[src/rtl/branch_target_buffer.sv]
// ============================================================================
// Module   : branch_target_buffer
// Brief    : Direct-mapped BTB with 2-bit direction counters and mispredict stat
// Revision : 1.0 - initial release
// ============================================================================
`default_nettype none

module branch_target_buffer #(
    parameter int ADDR_W  = 32,
    parameter int ENTRIES = 16,
    parameter int STAT_W  = 16
) (
    input  logic              clk,
    input  logic              rst,
    input  logic [ADDR_W-1:0] lookup_pc,
    output logic              pred_hit,
    output logic              pred_taken,
    output logic [ADDR_W-1:0] pred_target,
    input  logic              upd_valid,
    input  logic [ADDR_W-1:0] upd_pc,
    input  logic              upd_taken,
    input  logic              upd_is_jump,
    input  logic [ADDR_W-1:0] upd_target,
    input  logic              upd_mispredict,
    input  logic              inv_all,
    output logic [STAT_W-1:0] stat_mispredicts
);

    localparam int         IDX_W       = $clog2(ENTRIES);
    localparam int         c_tag_w     = ADDR_W - IDX_W - 2;
    localparam logic [1:0] c_ctr_rst   = 2'b01;
    localparam logic [1:0] c_ctr_weak  = 2'b10;
    localparam logic [1:0] c_ctr_max   = 2'b11;
    localparam logic [1:0] c_ctr_min   = 2'b00;

    logic               r_valid  [ENTRIES];
    logic [c_tag_w-1:0] r_tag    [ENTRIES];
    logic [ADDR_W-1:0]  r_target [ENTRIES];
    logic [1:0]         r_ctr    [ENTRIES];
    logic [STAT_W-1:0]  r_stat;

    logic [IDX_W-1:0]   w_lk_idx;
    logic [c_tag_w-1:0] w_lk_tag;
    logic               w_lk_hit;
    logic [IDX_W-1:0]   w_upd_idx;
    logic [c_tag_w-1:0] w_upd_tag;
    logic               w_upd_hit;
    logic               w_upd_en;
    logic [1:0]         w_upd_ctr;
    logic [1:0]         w_ctr_next;
    logic               w_ctr_we;
    logic               w_target_we;
    logic               w_alloc;
    logic               w_unused;

    // Byte-offset bits never participate in indexing or tagging.
    assign w_unused = ^{lookup_pc[1:0], upd_pc[1:0]};

    assign w_lk_idx  = lookup_pc[IDX_W+1:2];
    assign w_lk_tag  = lookup_pc[ADDR_W-1:IDX_W+2];
    assign w_upd_idx = upd_pc[IDX_W+1:2];
    assign w_upd_tag = upd_pc[ADDR_W-1:IDX_W+2];

    // Lookup sees registered state only, so a same-cycle update is not bypassed.
    assign w_lk_hit    = r_valid[w_lk_idx] && (r_tag[w_lk_idx] == w_lk_tag);
    assign pred_hit    = w_lk_hit;
    assign pred_taken  = w_lk_hit && r_ctr[w_lk_idx][1];
    assign pred_target = w_lk_hit ? r_target[w_lk_idx] : '0;

    assign w_upd_en  = upd_valid && !inv_all;
    assign w_upd_hit = r_valid[w_upd_idx] && (r_tag[w_upd_idx] == w_upd_tag);
    assign w_upd_ctr = r_ctr[w_upd_idx];

    always_comb begin
        w_ctr_next  = w_upd_ctr;
        w_ctr_we    = 1'b0;
        w_target_we = 1'b0;
        w_alloc     = 1'b0;
        if (w_upd_en) begin
            if (w_upd_hit) begin
                w_ctr_we = 1'b1;
                if (upd_is_jump) begin
                    w_ctr_next  = c_ctr_max;
                    w_target_we = 1'b1;
                end else if (upd_taken) begin
                    w_ctr_next  = (w_upd_ctr == c_ctr_max) ? c_ctr_max : w_upd_ctr + 2'd1;
                    w_target_we = 1'b1;
                end else begin
                    w_ctr_next  = (w_upd_ctr == c_ctr_min) ? c_ctr_min : w_upd_ctr - 2'd1;
                end
            end else if (upd_taken) begin
                // Taken miss evicts whatever alias lives at this index.
                w_alloc     = 1'b1;
                w_ctr_we    = 1'b1;
                w_target_we = 1'b1;
                w_ctr_next  = upd_is_jump ? c_ctr_max : c_ctr_weak;
            end
        end
    end

    generate
        for (genvar i = 0; i < ENTRIES; i++) begin : g_entry
            logic w_sel;
            assign w_sel = (w_upd_idx == IDX_W'(i));

            always_ff @(posedge clk) begin
                if (rst) begin
                    r_valid[i] <= 1'b0;
                    r_ctr[i]   <= c_ctr_rst;
                end else if (inv_all) begin
                    r_valid[i] <= 1'b0;
                end else if (w_sel) begin
                    if (w_alloc) begin
                        r_valid[i] <= 1'b1;
                        r_tag[i]   <= w_upd_tag;
                    end
                    if (w_ctr_we) begin
                        r_ctr[i] <= w_ctr_next;
                    end
                    if (w_target_we) begin
                        r_target[i] <= upd_target;
                    end
                end
            end
        end
    endgenerate

    // Counting is independent of inv_all so dropped updates still register.
    always_ff @(posedge clk) begin
        if (rst) begin
            r_stat <= '0;
        end else if (upd_valid && upd_mispredict && (r_stat != '1)) begin
            r_stat <= r_stat + STAT_W'(1);
        end
    end

    assign stat_mispredicts = r_stat;

endmodule

`default_nettype wire

[config.mk]
export PLATFORM = asap7
export DESIGN_NAME = branch_target_buffer
export DESIGN_NICKNAME = d
export VERILOG_FILES = /design/src/rtl/branch_target_buffer.sv
export SDC_FILE = /design/constraint.sdc
export NUM_CORES = 1
export LEC_CHECK = 0
export ABC_CLOCK_PERIOD_IN_PS = 770
export BUFFER_PORTS_ARGS = -buffer_cell BUFx2_ASAP7_75t_R
export CAP_MARGIN = 5
export CORE_MARGIN = 1.5
export CORE_UTILIZATION = 43
export CORNER = TC
export CTS_CLUSTER_DIAMETER = 20
export DETAILED_ROUTE_END_ITERATION = 12
export PLACE_DENSITY_LB_ADDON = 0.12
export REMOVE_ABC_BUFFERS = 1
export SLEW_MARGIN = 20
export SYNTH_ARGS = -nofsm -noshare
export SYNTH_HDL_FRONTEND = slang
export SYNTH_SLANG_ARGS = --single-unit
[constraint.sdc]
# times in ps, capacitances in fF
create_clock -name clk -period 770 [get_ports clk]
set_clock_uncertainty 10 [all_clocks]
set_input_delay 154 -clock clk [delete_from_list [all_inputs] [get_ports clk]]
set_output_delay 154 -clock clk [all_outputs]
set_load 10 [all_outputs]
# Yosys cells after proc, flatten, opt, wreduce, memory -nomap -nowiden
# Memories as Yosys holds them, arrays and structs flattened.
# Index checks and enable logic that the tools add are counted.
dict set report word_totals {
  ff_bits 16
  ram_bits 976
  in_bits 103
  wordCells 469
  n_memories 4
}
# memory depth width read_ports rd_clocked_by_memory_dff wr line
set memory_table {}
lappend memory_table {r_target 16 32 1 0 1 38} ;# logic [ADDR_W-1:0] r_target [ENTRIES];
lappend memory_table {r_tag 16 26 2 0 1 37} ;# logic [c_tag_w-1:0] r_tag [ENTRIES];
lappend memory_table {r_ctr 16 2 2 0 16 39} ;# logic [1:0] r_ctr [ENTRIES];
lappend memory_table {r_valid 16 1 2 0 16 36} ;# logic r_valid [ENTRIES];
dict set report classes {
  n_addsub 3
  eq_ne 19
  mux 355
  bitwise_logic 48
  n_reduce_logical 39
}
# cell n
set op_table {}
lappend op_table {{$mux W32} 16}
lappend op_table {{$reduce_or A32 Y1} 15}
lappend op_table {{$mux W26} 15}
lappend op_table {{$reduce_or A26 Y1} 15}
lappend op_table {{$mux W1} 271}
lappend op_table {{$mux W4} 30}
lappend op_table {{$eq A26 B26 Y1} 2}
lappend op_table {{$or A1 B1 Y1} 48}
lappend op_table {{$mux W2} 23}
lappend op_table {{$eq A4 B4 Y1 const B} 8}
lappend op_table {{$add A16 B1 Y16 const B} 1}
lappend op_table {{$eq A4 B3 Y1 const B} 4}
lappend op_table {{$ne A16 B16 Y1 const B} 1}
lappend op_table {{$eq A4 B2 Y1 const B} 2}
lappend op_table {{$logic_and A1 B1 Y1} 6}
lappend op_table {{$eq A4 B1 Y1 const B} 1}
lappend op_table {{$logic_not A4 Y1} 1}
lappend op_table {{$add A2 B1 Y2 const B} 1}
lappend op_table {{$eq A2 B2 Y1 const B} 1}
lappend op_table {{$logic_not A2 Y1} 1}
lappend op_table {{$sub A2 B1 Y2 const B} 1}
lappend op_table {{$logic_not A1 Y1} 1}

# Longest topological paths before layout
# Gate-level depths: netlist (run 1).
# An unclocked memory read counts as a cell.
dict set report logic_depth {
  word_depth 26
  depth_mapped 18
  ltp_nobuf 10
}

# Worst setup path after synthesis (run 1)
# OpenSTA, ideal clock, no wires.
dict set report synth_path {
  kind {input to output}
  start {input port lookup_pc[2]}
  end {output port pred_target[22]}
  arrival_time_ps 608.5
  required_ps 606.0
  setup_slack_ps -2.5
  cell_stages 13
  n_path_buf 5
  path_cell_list {BUFx2 -> BUFx2 -> BUFx2 -> BUFx2 -> AO21x1 -> OA211x2 -> NOR2x1 -> OA22x2 -> AND4x1 -> AND4x1 -> AND4x1 -> BUFx2 -> OA21x2}
}
dict set report synth_between {
  elab_chain_len 4
}
# item line
set synth_rtl {}
lappend synth_rtl {{start, declared} 15} ;# input logic [ADDR_W-1:0] lookup_pc,
lappend synth_rtl {{$mem_v2 Z16 W26} n/a}
lappend synth_rtl {{$eq A26 B26 Y1} 65} ;# assign w_lk_hit = r_valid[w_lk_idx] && (r_tag[w_lk_idx] == w_lk_tag);
lappend synth_rtl {{$logic_and A1 B1 Y1 *} 65}
lappend synth_rtl {{net pred_hit} 16} ;# output logic pred_hit,
lappend synth_rtl {{$mux W32 *} 68} ;# assign pred_target = w_lk_hit ? r_target[w_lk_idx] : '0;
lappend synth_rtl {{end, declared} 18} ;# output logic [ADDR_W-1:0] pred_target,
# Mark *: on every way through the listed nets, which the timed path passes. The rest lies on a longest branch.

# Worst setup path after layout (run 1)
dict set report layout_path {
  start {input port lookup_pc[4]}
  end {output port pred_target[13]}
}
dict set report layout_between {
  elab_chain_len 4
}
# item line
set layout_rtl {}
lappend layout_rtl {{$mem_v2 Z16 W26} n/a}
lappend layout_rtl {{$eq A26 B26 Y1} 65}
lappend layout_rtl {{$logic_and A1 B1 Y1} 65}
lappend layout_rtl {{$mux W32 *} 68}
# Mark *: on every way between the ends. The rest lies on a longest branch, timed or not.

==> flow_summary.toml, run 1 <==
[critical_path]
timing.reg2reg.worst_path_depth = 12
critical_path_top_delay_cell = "BUFx6f"
worstPathBufferInverterCount = 5
path_common_cell = "BUFx6f"
worst_ep_required_time_ps = 606
critical_path.max_fanout = 17
cpPeakStageDelay_ps = 39
path_class = "input port to output port"
cp-start-kind = "input port"
worstPathCellList = "BUFx8, BUFx6f, OR3x1, OA211x2, AO21x1, XNOR2x2, AND4x1, AND5x2, AND4x1, BUFx6f, BUFx12f, OA21x2, BUFx6f"
crit_path_end_kind = "output port"
timing.critical_path.arrival_ps = 632
worst-path-stages = 13
path_delay_family = "simple AND/OR/NAND/NOR gates"

[final_layout]
antenna-diode-count = 0
layout_common_cells = "DFFHQNx1, INVx1, OA211x2, NAND2x1, AND4x1"
fillerInstances = 9900
finish.net_count = 6947
finish.cell_count_without_fillers = 7301
layout-drive-gt1-share_pct = 28.4
most_common_cell_after_layout_fill_and_taps_aside = "DFFHQNx1"
stdcell_area_um2 = 900
finalCoreUtilization_pct = 46.2
area.growth.synth_to_final_pct = 6.64

[pwr]
report.power.total_mw = 4.15
ir_drop_uv = 2080
p_leak_nw = 854
power_per_cell_area_mw_per_mm2 = 4610

[timing]
post-route-min-period_ps = 796
relSlewSlack_pct = 15.8
hold_viol = 0
rsz_0062_raised_after_global_routing = "yes"
finalWorstSetupSlack_ps = -26.1
clock.fmax_mhz = 1260
finalCritPeriodShare_pct = 103
timing_max_transition_violations_final = 0
fin_worst_hold_slack_ps = 42.7
tightestPinTransition_ps = 269
setup_viol = 31
fin_tns_setup_ps = -579

[routing]
routed_length_per_placed_instance_um = 3.71
vias_per_cell = 9.42
antenna_left = 0
wl_um = 27100
drtPass1Iterations = 4
drt_iter0_drc = 1823
routed-via-count = 68800
remaining_drc_errors = 0

[yosys]
netlist_area_um2 = 844
async_flop_share_pct = 0
ys_seq_elements = 992
yosysWarnings = 1
synth.yosys.seq_area_share_pct = 34.3
synth_ff_type = "DFFHQNx1"
syn_area_cell_um2 = 0.121
postSynthCellCount = 7003
post_synth_num_cell_types = 39

[floorplanning]
die_h_um = 47.3
placeableCoreArea_mm2 = 0.00195
chipWidth_um = 47.3
num_rows = 163
boundaryPins = 153
die-area_mm2 = 0.00224
initial_utilization_pct = 43.3

[place]
numPlacedInstances = 7164
place.detailed.hpwl_um = 17000
placedInstanceArea_um2 = 855
place_worst_setup_slack_ps = -42.0
placement.io_buffers = 148
globalplace.congestion = 0.591

[clock_tree]
cts-root-to-sink-buffers = 3
number_of_sinks_on_the_clock_net = 992
total_cts_buffers = 58
cts_tree = "built"
cts_root_buf = "BUFx16f"
hold_buffers = 0
clock_network_latency_to_the_later_pin_of_the_worst_skew_pair_ps = 103
clock_transition_at_the_register_clock_pins_on_the_worst_setup_and_hold_paths_after_cts_ps = 19
htreeDepth = 2

[grt]
via_count_of_the_first_global_routing_pass = 57900
grt_start_max_net_pins = 161
grt.total_usage_pct = 13.9
global_route_overflow = 0
grt_first_pass_wirelength_um = 38100

[run_status]
failed_checks = "setup timing"
result_of_the_run = "finished with violations"

[worst_hold_path]
holdCritPathClass = "flip-flop to flip-flop"
hold-path-cell-count = 1

[flow_run]
cap_violations = 0
[synthesized netlist by cell type (9+ instances only)]
cell type | number | share of area, %
XNOR2x2 | 23 | 0.44
AND4x1 | 533 | 6.4
INVx1 | 722 | 3.7
OR2x2 | 22 | 0.23
OAI21x1 | 118 | 1.6
OA211x2 | 677 | 9.4
AOI211x1 | 10 | 0.21
AO31x2 | 17 | 0.47
BUFx6f | 29 | 0.50
NOR2x1 | 194 | 2.0
NAND3x1 | 15 | 0.29
OA33x2 | 14 | 0.24
AO21x1 | 422 | 4.4
NAND2x1 | 659 | 6.8
OR3x1 | 250 | 2.6
DFFHQNx1 | 992 | 34
OR4x1 | 477 | 5.8
OAI22x1 | 13 | 0.22
AND3x1 | 103 | 1.1
AND5x1 | 9 | 0.12
BUFx2 | 713 | 6.2
BUFx3 | 58 | 0.60
AND2x2 | 27 | 0.28
AOI21x1 | 359 | 5.0
NOR3x1 | 33 | 0.63
OA21x2 | 446 | 5.4
AO32x1 | 19 | 0.26
[sequential cells by signal, indices dropped and copies added, names as in the netlist]
signal            flops
r_valid              16
r_target            512
stat_mispredicts     16
r_ctr                32
r_tag               416
[what timing repair did]
item	in CTS	in global routing
cloned	14	1
setup endpoints to repair	34	34
pin swaps	10	1
gates resized for setup	155	26
setup buffers	9	0
[worst paths after layout]
| check | from | endpoint | slack (ps) |
|---|---|---|---|
| worst max-delay path | lookup_pc[4] | pred_target[13] | -26 |
| worst min-delay path | r_target[0][23] | r_target[0][23] | 43 |
| worst max register to register | r_tag[11][25] | r_target[4][17] | 195 |
| worst min register to register | r_target[0][23] | r_target[0][23] | 43 |
[cell type report]
cell class	count	area, um^2	area share [%]
repair buffers	589	72.5	8.06
multi-input cells	4480	461	51.2
inverters	722	32.1	3.57
clock buffers	86	30.2	3.35
flip-flops and latches	992	289	32.1
repair inverters	1	0.0875	0.00972
well taps	408	11.9	1.32
clock inverters	23	2.81	0.313
[report_power, final]
part	switching (mW)	internal [mW]
sequential	0.101	1.76
clock	0.609	0.887
combinational	0.420	0.375
total	1.13	3.02
[per-layer routing]
metal | up-vias | wire, um | part of all wire [%] | GRT usage, %
M1 | 24600 | - | - | -
M5 | 0 | 632 | 2.3 | 2.26
M3 | 4500 | 13700 | 51 | 29.8
M2 | 39300 | 10100 | 37 | 32.5
M4 | 357 | 2630 | 9.7 | 2.69
M6 | 0 | 0 | 0 | 0
M7 | - | 0 | 0 | 0
[cell families (layout without fill, tap and decap cells)]
| kind of cell | count (synthesis) | count (layout) | synth area share, % |
|---|---|---|---|
| XOR/XNOR | 23 | 23 | 0.437 |
| AND/OR/NAND/NOR | 2335 | 2335 | 26.4 |
| AO/OA/AOI/OAI | 2122 | 2122 | 27.7 |
| buffers and inverters | 1531 | 1421 | 11.2 |
| flip-flops | 992 | 992 | 34.3 |
(Power assumes the default switching activity.)
==> inputs of run 2 (changes only) <==
BUFFER_PORTS_ARGS = unset   (was -buffer_cell BUFx2_ASAP7_75t_R)
DONT_BUFFER_PORTS = 1   (was unset)
==> run 2 against run 1 <==
Against the previous run:
- register-to-register slack got worse by 38 ps
- largest power group unchanged
- via count barely moved
- the run still ends with setup timing unresolved
- highest routed layer is now M7
- critical path depth fell by 4
- sequential power barely moved
==> flow_summary.toml, run 2 (same netlist as run 1, synthesis figures left out) <==
[run_status]
result_of_the_run = "finished with violations"
failed_checks = "setup timing"

[place]
globalplace.congestion = 0.605
placedInstanceArea_um2 = 829
place.detailed.hpwl_um = 16100
placement.io_buffers = 0

[final_layout]
finalCoreUtilization_pct = 45.1
most_common_cell_after_layout_fill_and_taps_aside = "DFFHQNx1"
stdcell_area_um2 = 878
area.growth.synth_to_final_pct = 4.09
registers_with_the_highest_flip_flop_counts = "r_target (512), r_tag (416), r_ctr (32)"
finish.net_count = 6678
antenna-diode-count = 0
layout_common_cells = "DFFHQNx1, INVx1, OA211x2, NAND2x1, AND4x1"
largest_register_ff_count = 512
largest_register = "r_target"
layout-drive-gt1-share_pct = 25.4
fillerInstances = 9715

[floorplanning]
die_h_um = 47.3
placeableCoreArea_mm2 = 0.00195
die-area_mm2 = 0.00224
num_rows = 163
initial_utilization_pct = 43.3
boundaryPins = 153
chipWidth_um = 47.3

[timing]
post-route-min-period_ps = 861
finalCritPeriodShare_pct = 112
timing_max_transition_violations_final = 0
setup_viol = 34
relSlewSlack_pct = 9.72
rsz_0062_raised_after_global_routing = "yes"
tightestPinTransition_ps = 289
finalWorstSetupSlack_ps = -90.5
clock.fmax_mhz = 1160
fin_tns_setup_ps = -2671
hold_viol = 0

[worst_hold_path]
timing.hold.worst.start = "rst"
hold-path-cell-count = 1
timing.hold.worst_endpoint = "stat_mispredicts[12]"
holdCritPathClass = "input port to flip-flop"

[critical_path]
cp-start-kind = "input port"
critical_path.max_fanout = 92
cpPeakStageDelay_ps = 74
path_class = "input port to output port"
timing.reg2reg.worst_path_depth = 12
reg2reg_to = "r_tag[8][18]"
crit_path_end_kind = "output port"
worst-r2r-setup-slack_ps = 157
worstPathBufferInverterCount = 5
path_delay_family = "buffers and inverters"
critical_path_top_delay_cell = "BUFx24"
worstPathCellList = "BUFx24, BUFx24, BUFx24, BUFx24, BUFx24, OA211x2, OR3x1, OA211x2, OA21x2"
timing.critical_path.arrival_ps = 697
path_common_cell = "BUFx24"
worst_r2r_startpoint = "r_tag[11][25]"
worst_ep_required_time_ps = 606

[clock_tree]
clock_network_latency_to_the_later_pin_of_the_worst_skew_pair_ps = 109
htreeDepth = 2
cts_root_buf = "BUFx16f"
clock_transition_at_the_register_clock_pins_on_the_worst_setup_and_hold_paths_after_cts_ps = 16
cts-root-to-sink-buffers = 3
number_of_sinks_on_the_clock_net = 992
total_cts_buffers = 58
hold_buffers = 0
cts_tree = "built"

[grt]
grt_start_max_net_pins = 189
grt_first_pass_wirelength_um = 38600
global_route_overflow = 0
grt.total_usage_pct = 14.3
via_count_of_the_first_global_routing_pass = 56600

[routing]
routed_length_per_placed_instance_um = 3.99
antenna_left = 0
vias_per_cell = 9.78
drt_iter0_drc = 1885
drtPass1Iterations = 5
routed-via-count = 68800
wl_um = 28000
remaining_drc_errors = 0

[pwr]
power_per_cell_area_mw_per_mm2 = 4730
p_leak_nw = 822
ir_drop_uv = 2590

[flow_run]
cap_violations = 0
-- run 2: worst reg2reg max path, stage by stage (launching register included) --
cell	delay [ps]
DFFHQNx1	70
NAND2x1	13
OA211x2	39
OA211x2	35
OR4x1	49
BUFx3	26
AOI21x1	11
AND4x1	43
AND5x1	53
AO31x2	48
BUFx10	44
OR4x1	131
OA21x2	22
-- run 2: metal layers --
layer	track usage, %	vias up	wire, um
M7	0.211	-	48
M6	0.0551	11	13
M5	3.01	17	903
M4	3.57	478	3070
M3	29.8	5024	13800
M2	32.9	39100	10200
M1	-	24100	-
-- run 2: layout make-up --
type / instances / area, um^2 / area share, %
clock buffer: 91 / 31.7 / 3.61
multi-input combinational: 4480 / 461 / 52.5
timing repair inverter: 1 / 0.0875 / 0.00996
tap: 408 / 11.9 / 1.35
timing repair buffer: 320 / 50.3 / 5.73
sequential: 992 / 289 / 32.9
inverter: 722 / 31.9 / 3.63
clock inverter: 16 / 2.45 / 0.279
-- run 2: what timing repair did --
item                                    in CTS  in global routing
endpoints found under the hold margin        0                  0
resized for setup                           46                  8
endpoints found under the setup margin      34                 34
pin swaps                                    9                 17
setup buffers                               19                  3
gates cloned                                24                  5
-- run 2: per-stage QoR --
stage	power [mW]	setup WS (ps)	hold WS [ps]	cells
after CTS	4.14	-72.3	18.3	7018
after global routing	4.23	-84.9	27.8	7030
after floorplan	2.45	-2012	41.6	6194
after detailed placement	2.63	-211	43.1	6868
final	4.15	-90.5	36.0	7030
after global placement	2.63	-228	42.6	6867
-- run 2: worst max-delay path by stage --
stage / start / end / slack, ps / cells past startpoint
global placement: lookup_pc[2] / pred_target[27] / -228 / 14
floorplan: upd_pc[5] / r_target[1][0] / -2012 / 10
finish: lookup_pc[2] / pred_target[10] / -91 / 9
global route: lookup_pc[3] / pred_target[25] / -85 / 18
detailed placement: lookup_pc[2] / pred_target[27] / -211 / 14
CTS: lookup_pc[3] / pred_target[20] / -72 / 19
-- run 2: report_power, final --
part           internal (mW)  switching, mW
registers               1.76          0.103
logic                  0.361          0.392
clock network          0.930          0.610
total                   3.05           1.11
==> inputs of run 3 (changes only) <==
--- a/config.mk
+++ b/config.mk
@@ -6,4 +6,5 @@
 export NUM_CORES = 1
 export LEC_CHECK = 0
+export ABC_AREA = 1
 export ABC_CLOCK_PERIOD_IN_PS = 770
 export CAP_MARGIN = 5
@@ -16,5 +17,4 @@
 export PLACE_DENSITY_LB_ADDON = 0.12
 export REMOVE_ABC_BUFFERS = 1
-export SLEW_MARGIN = 20
 export SYNTH_ARGS = -nofsm -noshare
 export SYNTH_HDL_FRONTEND = slang
--- a/constraint.sdc
+++ b/constraint.sdc
@@ -4,3 +4,3 @@
 set_input_delay 154 -clock clk [delete_from_list [all_inputs] [get_ports clk]]
 set_output_delay 154 -clock clk [all_outputs]
-set_load 10 [all_outputs]
+set_load 2 [all_outputs]
==> run 3 against run 2 <==
Against the previous run:
- cell count grew 29%
- the run ends with slew limit, setup timing unresolved
- highest routed layer is now M5
- via count grew 10%
- sequential power shrank 4%
- critical path type unchanged
- power shrank 0.96%
==> flow_summary.toml, run 3 <==
[timing]
clock.fmax_mhz = 1210
post-route-min-period_ps = 827
hold_viol = 0
rsz_0062_raised_after_global_routing = "yes"
setup_viol = 832
timing_max_transition_violations_final = 145
finalCritPeriodShare_pct = 107
tightestPinTransition_ps = 433
finalWorstSetupSlack_ps = -56.6
fin_tns_setup_ps = -10782
relSlewSlack_pct = -35.3

[pwr]
report.power.total_mw = 4.11
ir_drop_uv = 2720
power_per_cell_area_mw_per_mm2 = 3840
p_leak_nw = 968

[floorplanning]
num_rows = 179
initial_utilization_pct = 43.2
placeableCoreArea_mm2 = 0.00234
boundaryPins = 153
die-area_mm2 = 0.00265
die_h_um = 51.5
chipWidth_um = 51.5

[grt]
global_route_overflow = 0
grt_start_max_net_pins = 129
grt.total_usage_pct = 13.3
via_count_of_the_first_global_routing_pass = 64900
grt_first_pass_wirelength_um = 42800

[place]
place.detailed.hpwl_um = 18500
globalplace.congestion = 0.576
place_worst_setup_slack_ps = -69.8
placement.io_buffers = 0
numPlacedInstances = 8884

[yosys]
synth_ff_type = "DFFHQNx1"
yosysWarnings = 1
synth.yosys.seq_area_share_pct = 28.6
ys_seq_elements = 992
synth_top_area_share_pct = 28.6
synth_common_cells = "NAND2x1, OAI21x1, INVx1, AO21x1, DFFHQNx1"
postSynthCellCount = 8796
netlist_area_mm2 = 0.00101
async_flop_share_pct = 0
syn_area_cell_um2 = 0.115
post_synth_main_area_contributors = "DFFHQNx1, NAND2x1, OAI21x1, AO21x1, NAND3x1"
most_instantiated_library_cell_after_synthesis = "NAND2x1"
post_synth_num_cell_types = 40
yosys.area.top_type = "DFFHQNx1"

[final_layout]
antenna-diode-count = 0
largest_register_ff_count = 512
layout_common_cells = "NAND2x1, OAI21x1, INVx1, AO21x1, DFFHQNx1"
fillerInstances = 12200
multi_input_area_um2 = 607
largest_register = "r_target"
registers_with_the_highest_flip_flop_counts = "r_target (512), r_tag (416), r_ctr (32)"
layout-drive-gt1-share_pct = 10.2
area.growth.synth_to_final_pct = 5.93
finalCoreUtilization_pct = 45.8
finish.net_count = 8685
most_common_cell_after_layout_fill_and_taps_aside = "NAND2x1"
finish.cell_count_without_fillers = 9079
seqCellArea_um2 = 289

[clock_tree]
number_of_sinks_on_the_clock_net = 992
total_cts_buffers = 61
cts_tree = "built"
clock_transition_at_the_register_clock_pins_on_the_worst_setup_and_hold_paths_after_cts_ps = 17
clock_network_latency_to_the_later_pin_of_the_worst_skew_pair_ps = 105
cts-root-to-sink-buffers = 3
htreeDepth = 2
cts_root_buf = "BUFx16f"

[worst_hold_path]
holdCritPathClass = "input port to flip-flop"
hold-path-cell-count = 1

[critical_path]
timing.critical_path.arrival_ps = 663
worstPathCellList = "INVx4, BUFx6f, AO21x2, AND3x1, AO21x1, NOR2x1, NAND2x1, NOR2x1, NAND2x2, BUFx24, BUFx12f, BUFx12f, NOR3x2"
critical_path_top_delay_cell = "AO21x2"
worst_ep_required_time_ps = 606
crit_path_end_kind = "output port"
cpPeakStageDelay_ps = 46
critical_path.max_fanout = 66
cp-start-kind = "input port"
path_class = "input port to output port"
timing.reg2reg.worst_path_depth = 14

[run_status]
result_of_the_run = "finished with violations"
failed_checks = "slew limit, setup timing"

[routing]
drtPass1Iterations = 6
wl_um = 30800
antenna_left = 0
vias_per_cell = 8.34
remaining_drc_errors = 0
drt_iter0_drc = 1176
routed-via-count = 75700
routed_length_per_placed_instance_um = 3.39

[flow_run]
cap_violations = 0
run 3: cell types whose count changed in the layout (fill, tap and decap cells not counted), sizes merged, moves of 26 or more:
cell / previous run / this run
OAI21: 118 / 1242
NAND2: 659 / 1672
AO21: 422 / 1126
OA211: 677 / 1
AND4: 533 / 0
NAND3: 15 / 548
OR4: 482 / 1
INV: 736 / 1207
NOR2: 194 / 604
OA21: 446 / 69
OR3: 250 / 33
BUF: 411 / 612
AOI21: 359 / 262
AND2: 27 / 53
run 3: timing repair:
item	CTS	global route
pin swaps	8	47
hold buffers	0	0
setup buffers	15	46
gates resized for setup	60	147
endpoints found under the setup margin	28	1010
gates cloned	4	18
run 3: final timing paths:
path | startpoint | end | slack, ps
min | rst | stat_mispredicts[7] | 35
min reg2reg | stat_mispredicts[6] | stat_mispredicts[6] | 44
max | lookup_pc[5] | pred_target[7] | -57
max reg2reg | stat_mispredicts[1] | stat_mispredicts[4] | 238
run 3: area by class of cell:
type                    instances  share of cell area (%)
inverters                    1197                    5.08
flip-flops and latches        992                    27.0
multi-input cells            5816                    56.7
repair buffers                514                    6.77
clock inverters                14                   0.193
well taps                     448                    1.22
clock buffers                  98                    3.03
run 3: critical path: cells and delay by family:
kind / cells / cell delay [ps]
buffers and inverters: 5 / 146
and+or+nand+nor: 6 / 118
AOI/OAI and AO/OA: 2 / 65
run 3: stage by stage:
step | hold WS [ps] | instance area (um^2)
final | 34.7 | 1070
after global routing | 23.5 | 1070
after CTS | 13.2 | 1050
after detailed placement | 43.0 | 1010
after global placement | 43.4 | 1010
after floorplan | 41.4 | 944
run 3: where the power goes:
group	switching, mW	internal (mW)
clock network	0.621	0.944
logic	0.458	0.305
registers	0.0801	1.70
total	1.16	2.95
run 3: kinds of logic (layout without fill, tap and decap cells):
group / after synthesis / in the layout / synth area share [%]
AOI/OAI and AO/OA: 2744 / 2744 / 28.4
xor gates and xnor gates: 23 / 23 / 0.365
and+or+nand+nor: 3049 / 3049 / 30.8
DFF: 992 / 992 / 28.6
buffers and inverters: 1988 / 1823 / 11.8
run 3: metal layers:
metal  routed length (um)  vias up  global-route usage [%]
M1                      -    27500                       -
M2                  11900    43700                    31.6
M3                  15500     4174                    28.4
M6                      0        0                       0
M4                   2800      328                    2.49
M5                    546        0                    1.65
M7                      0        -                       0
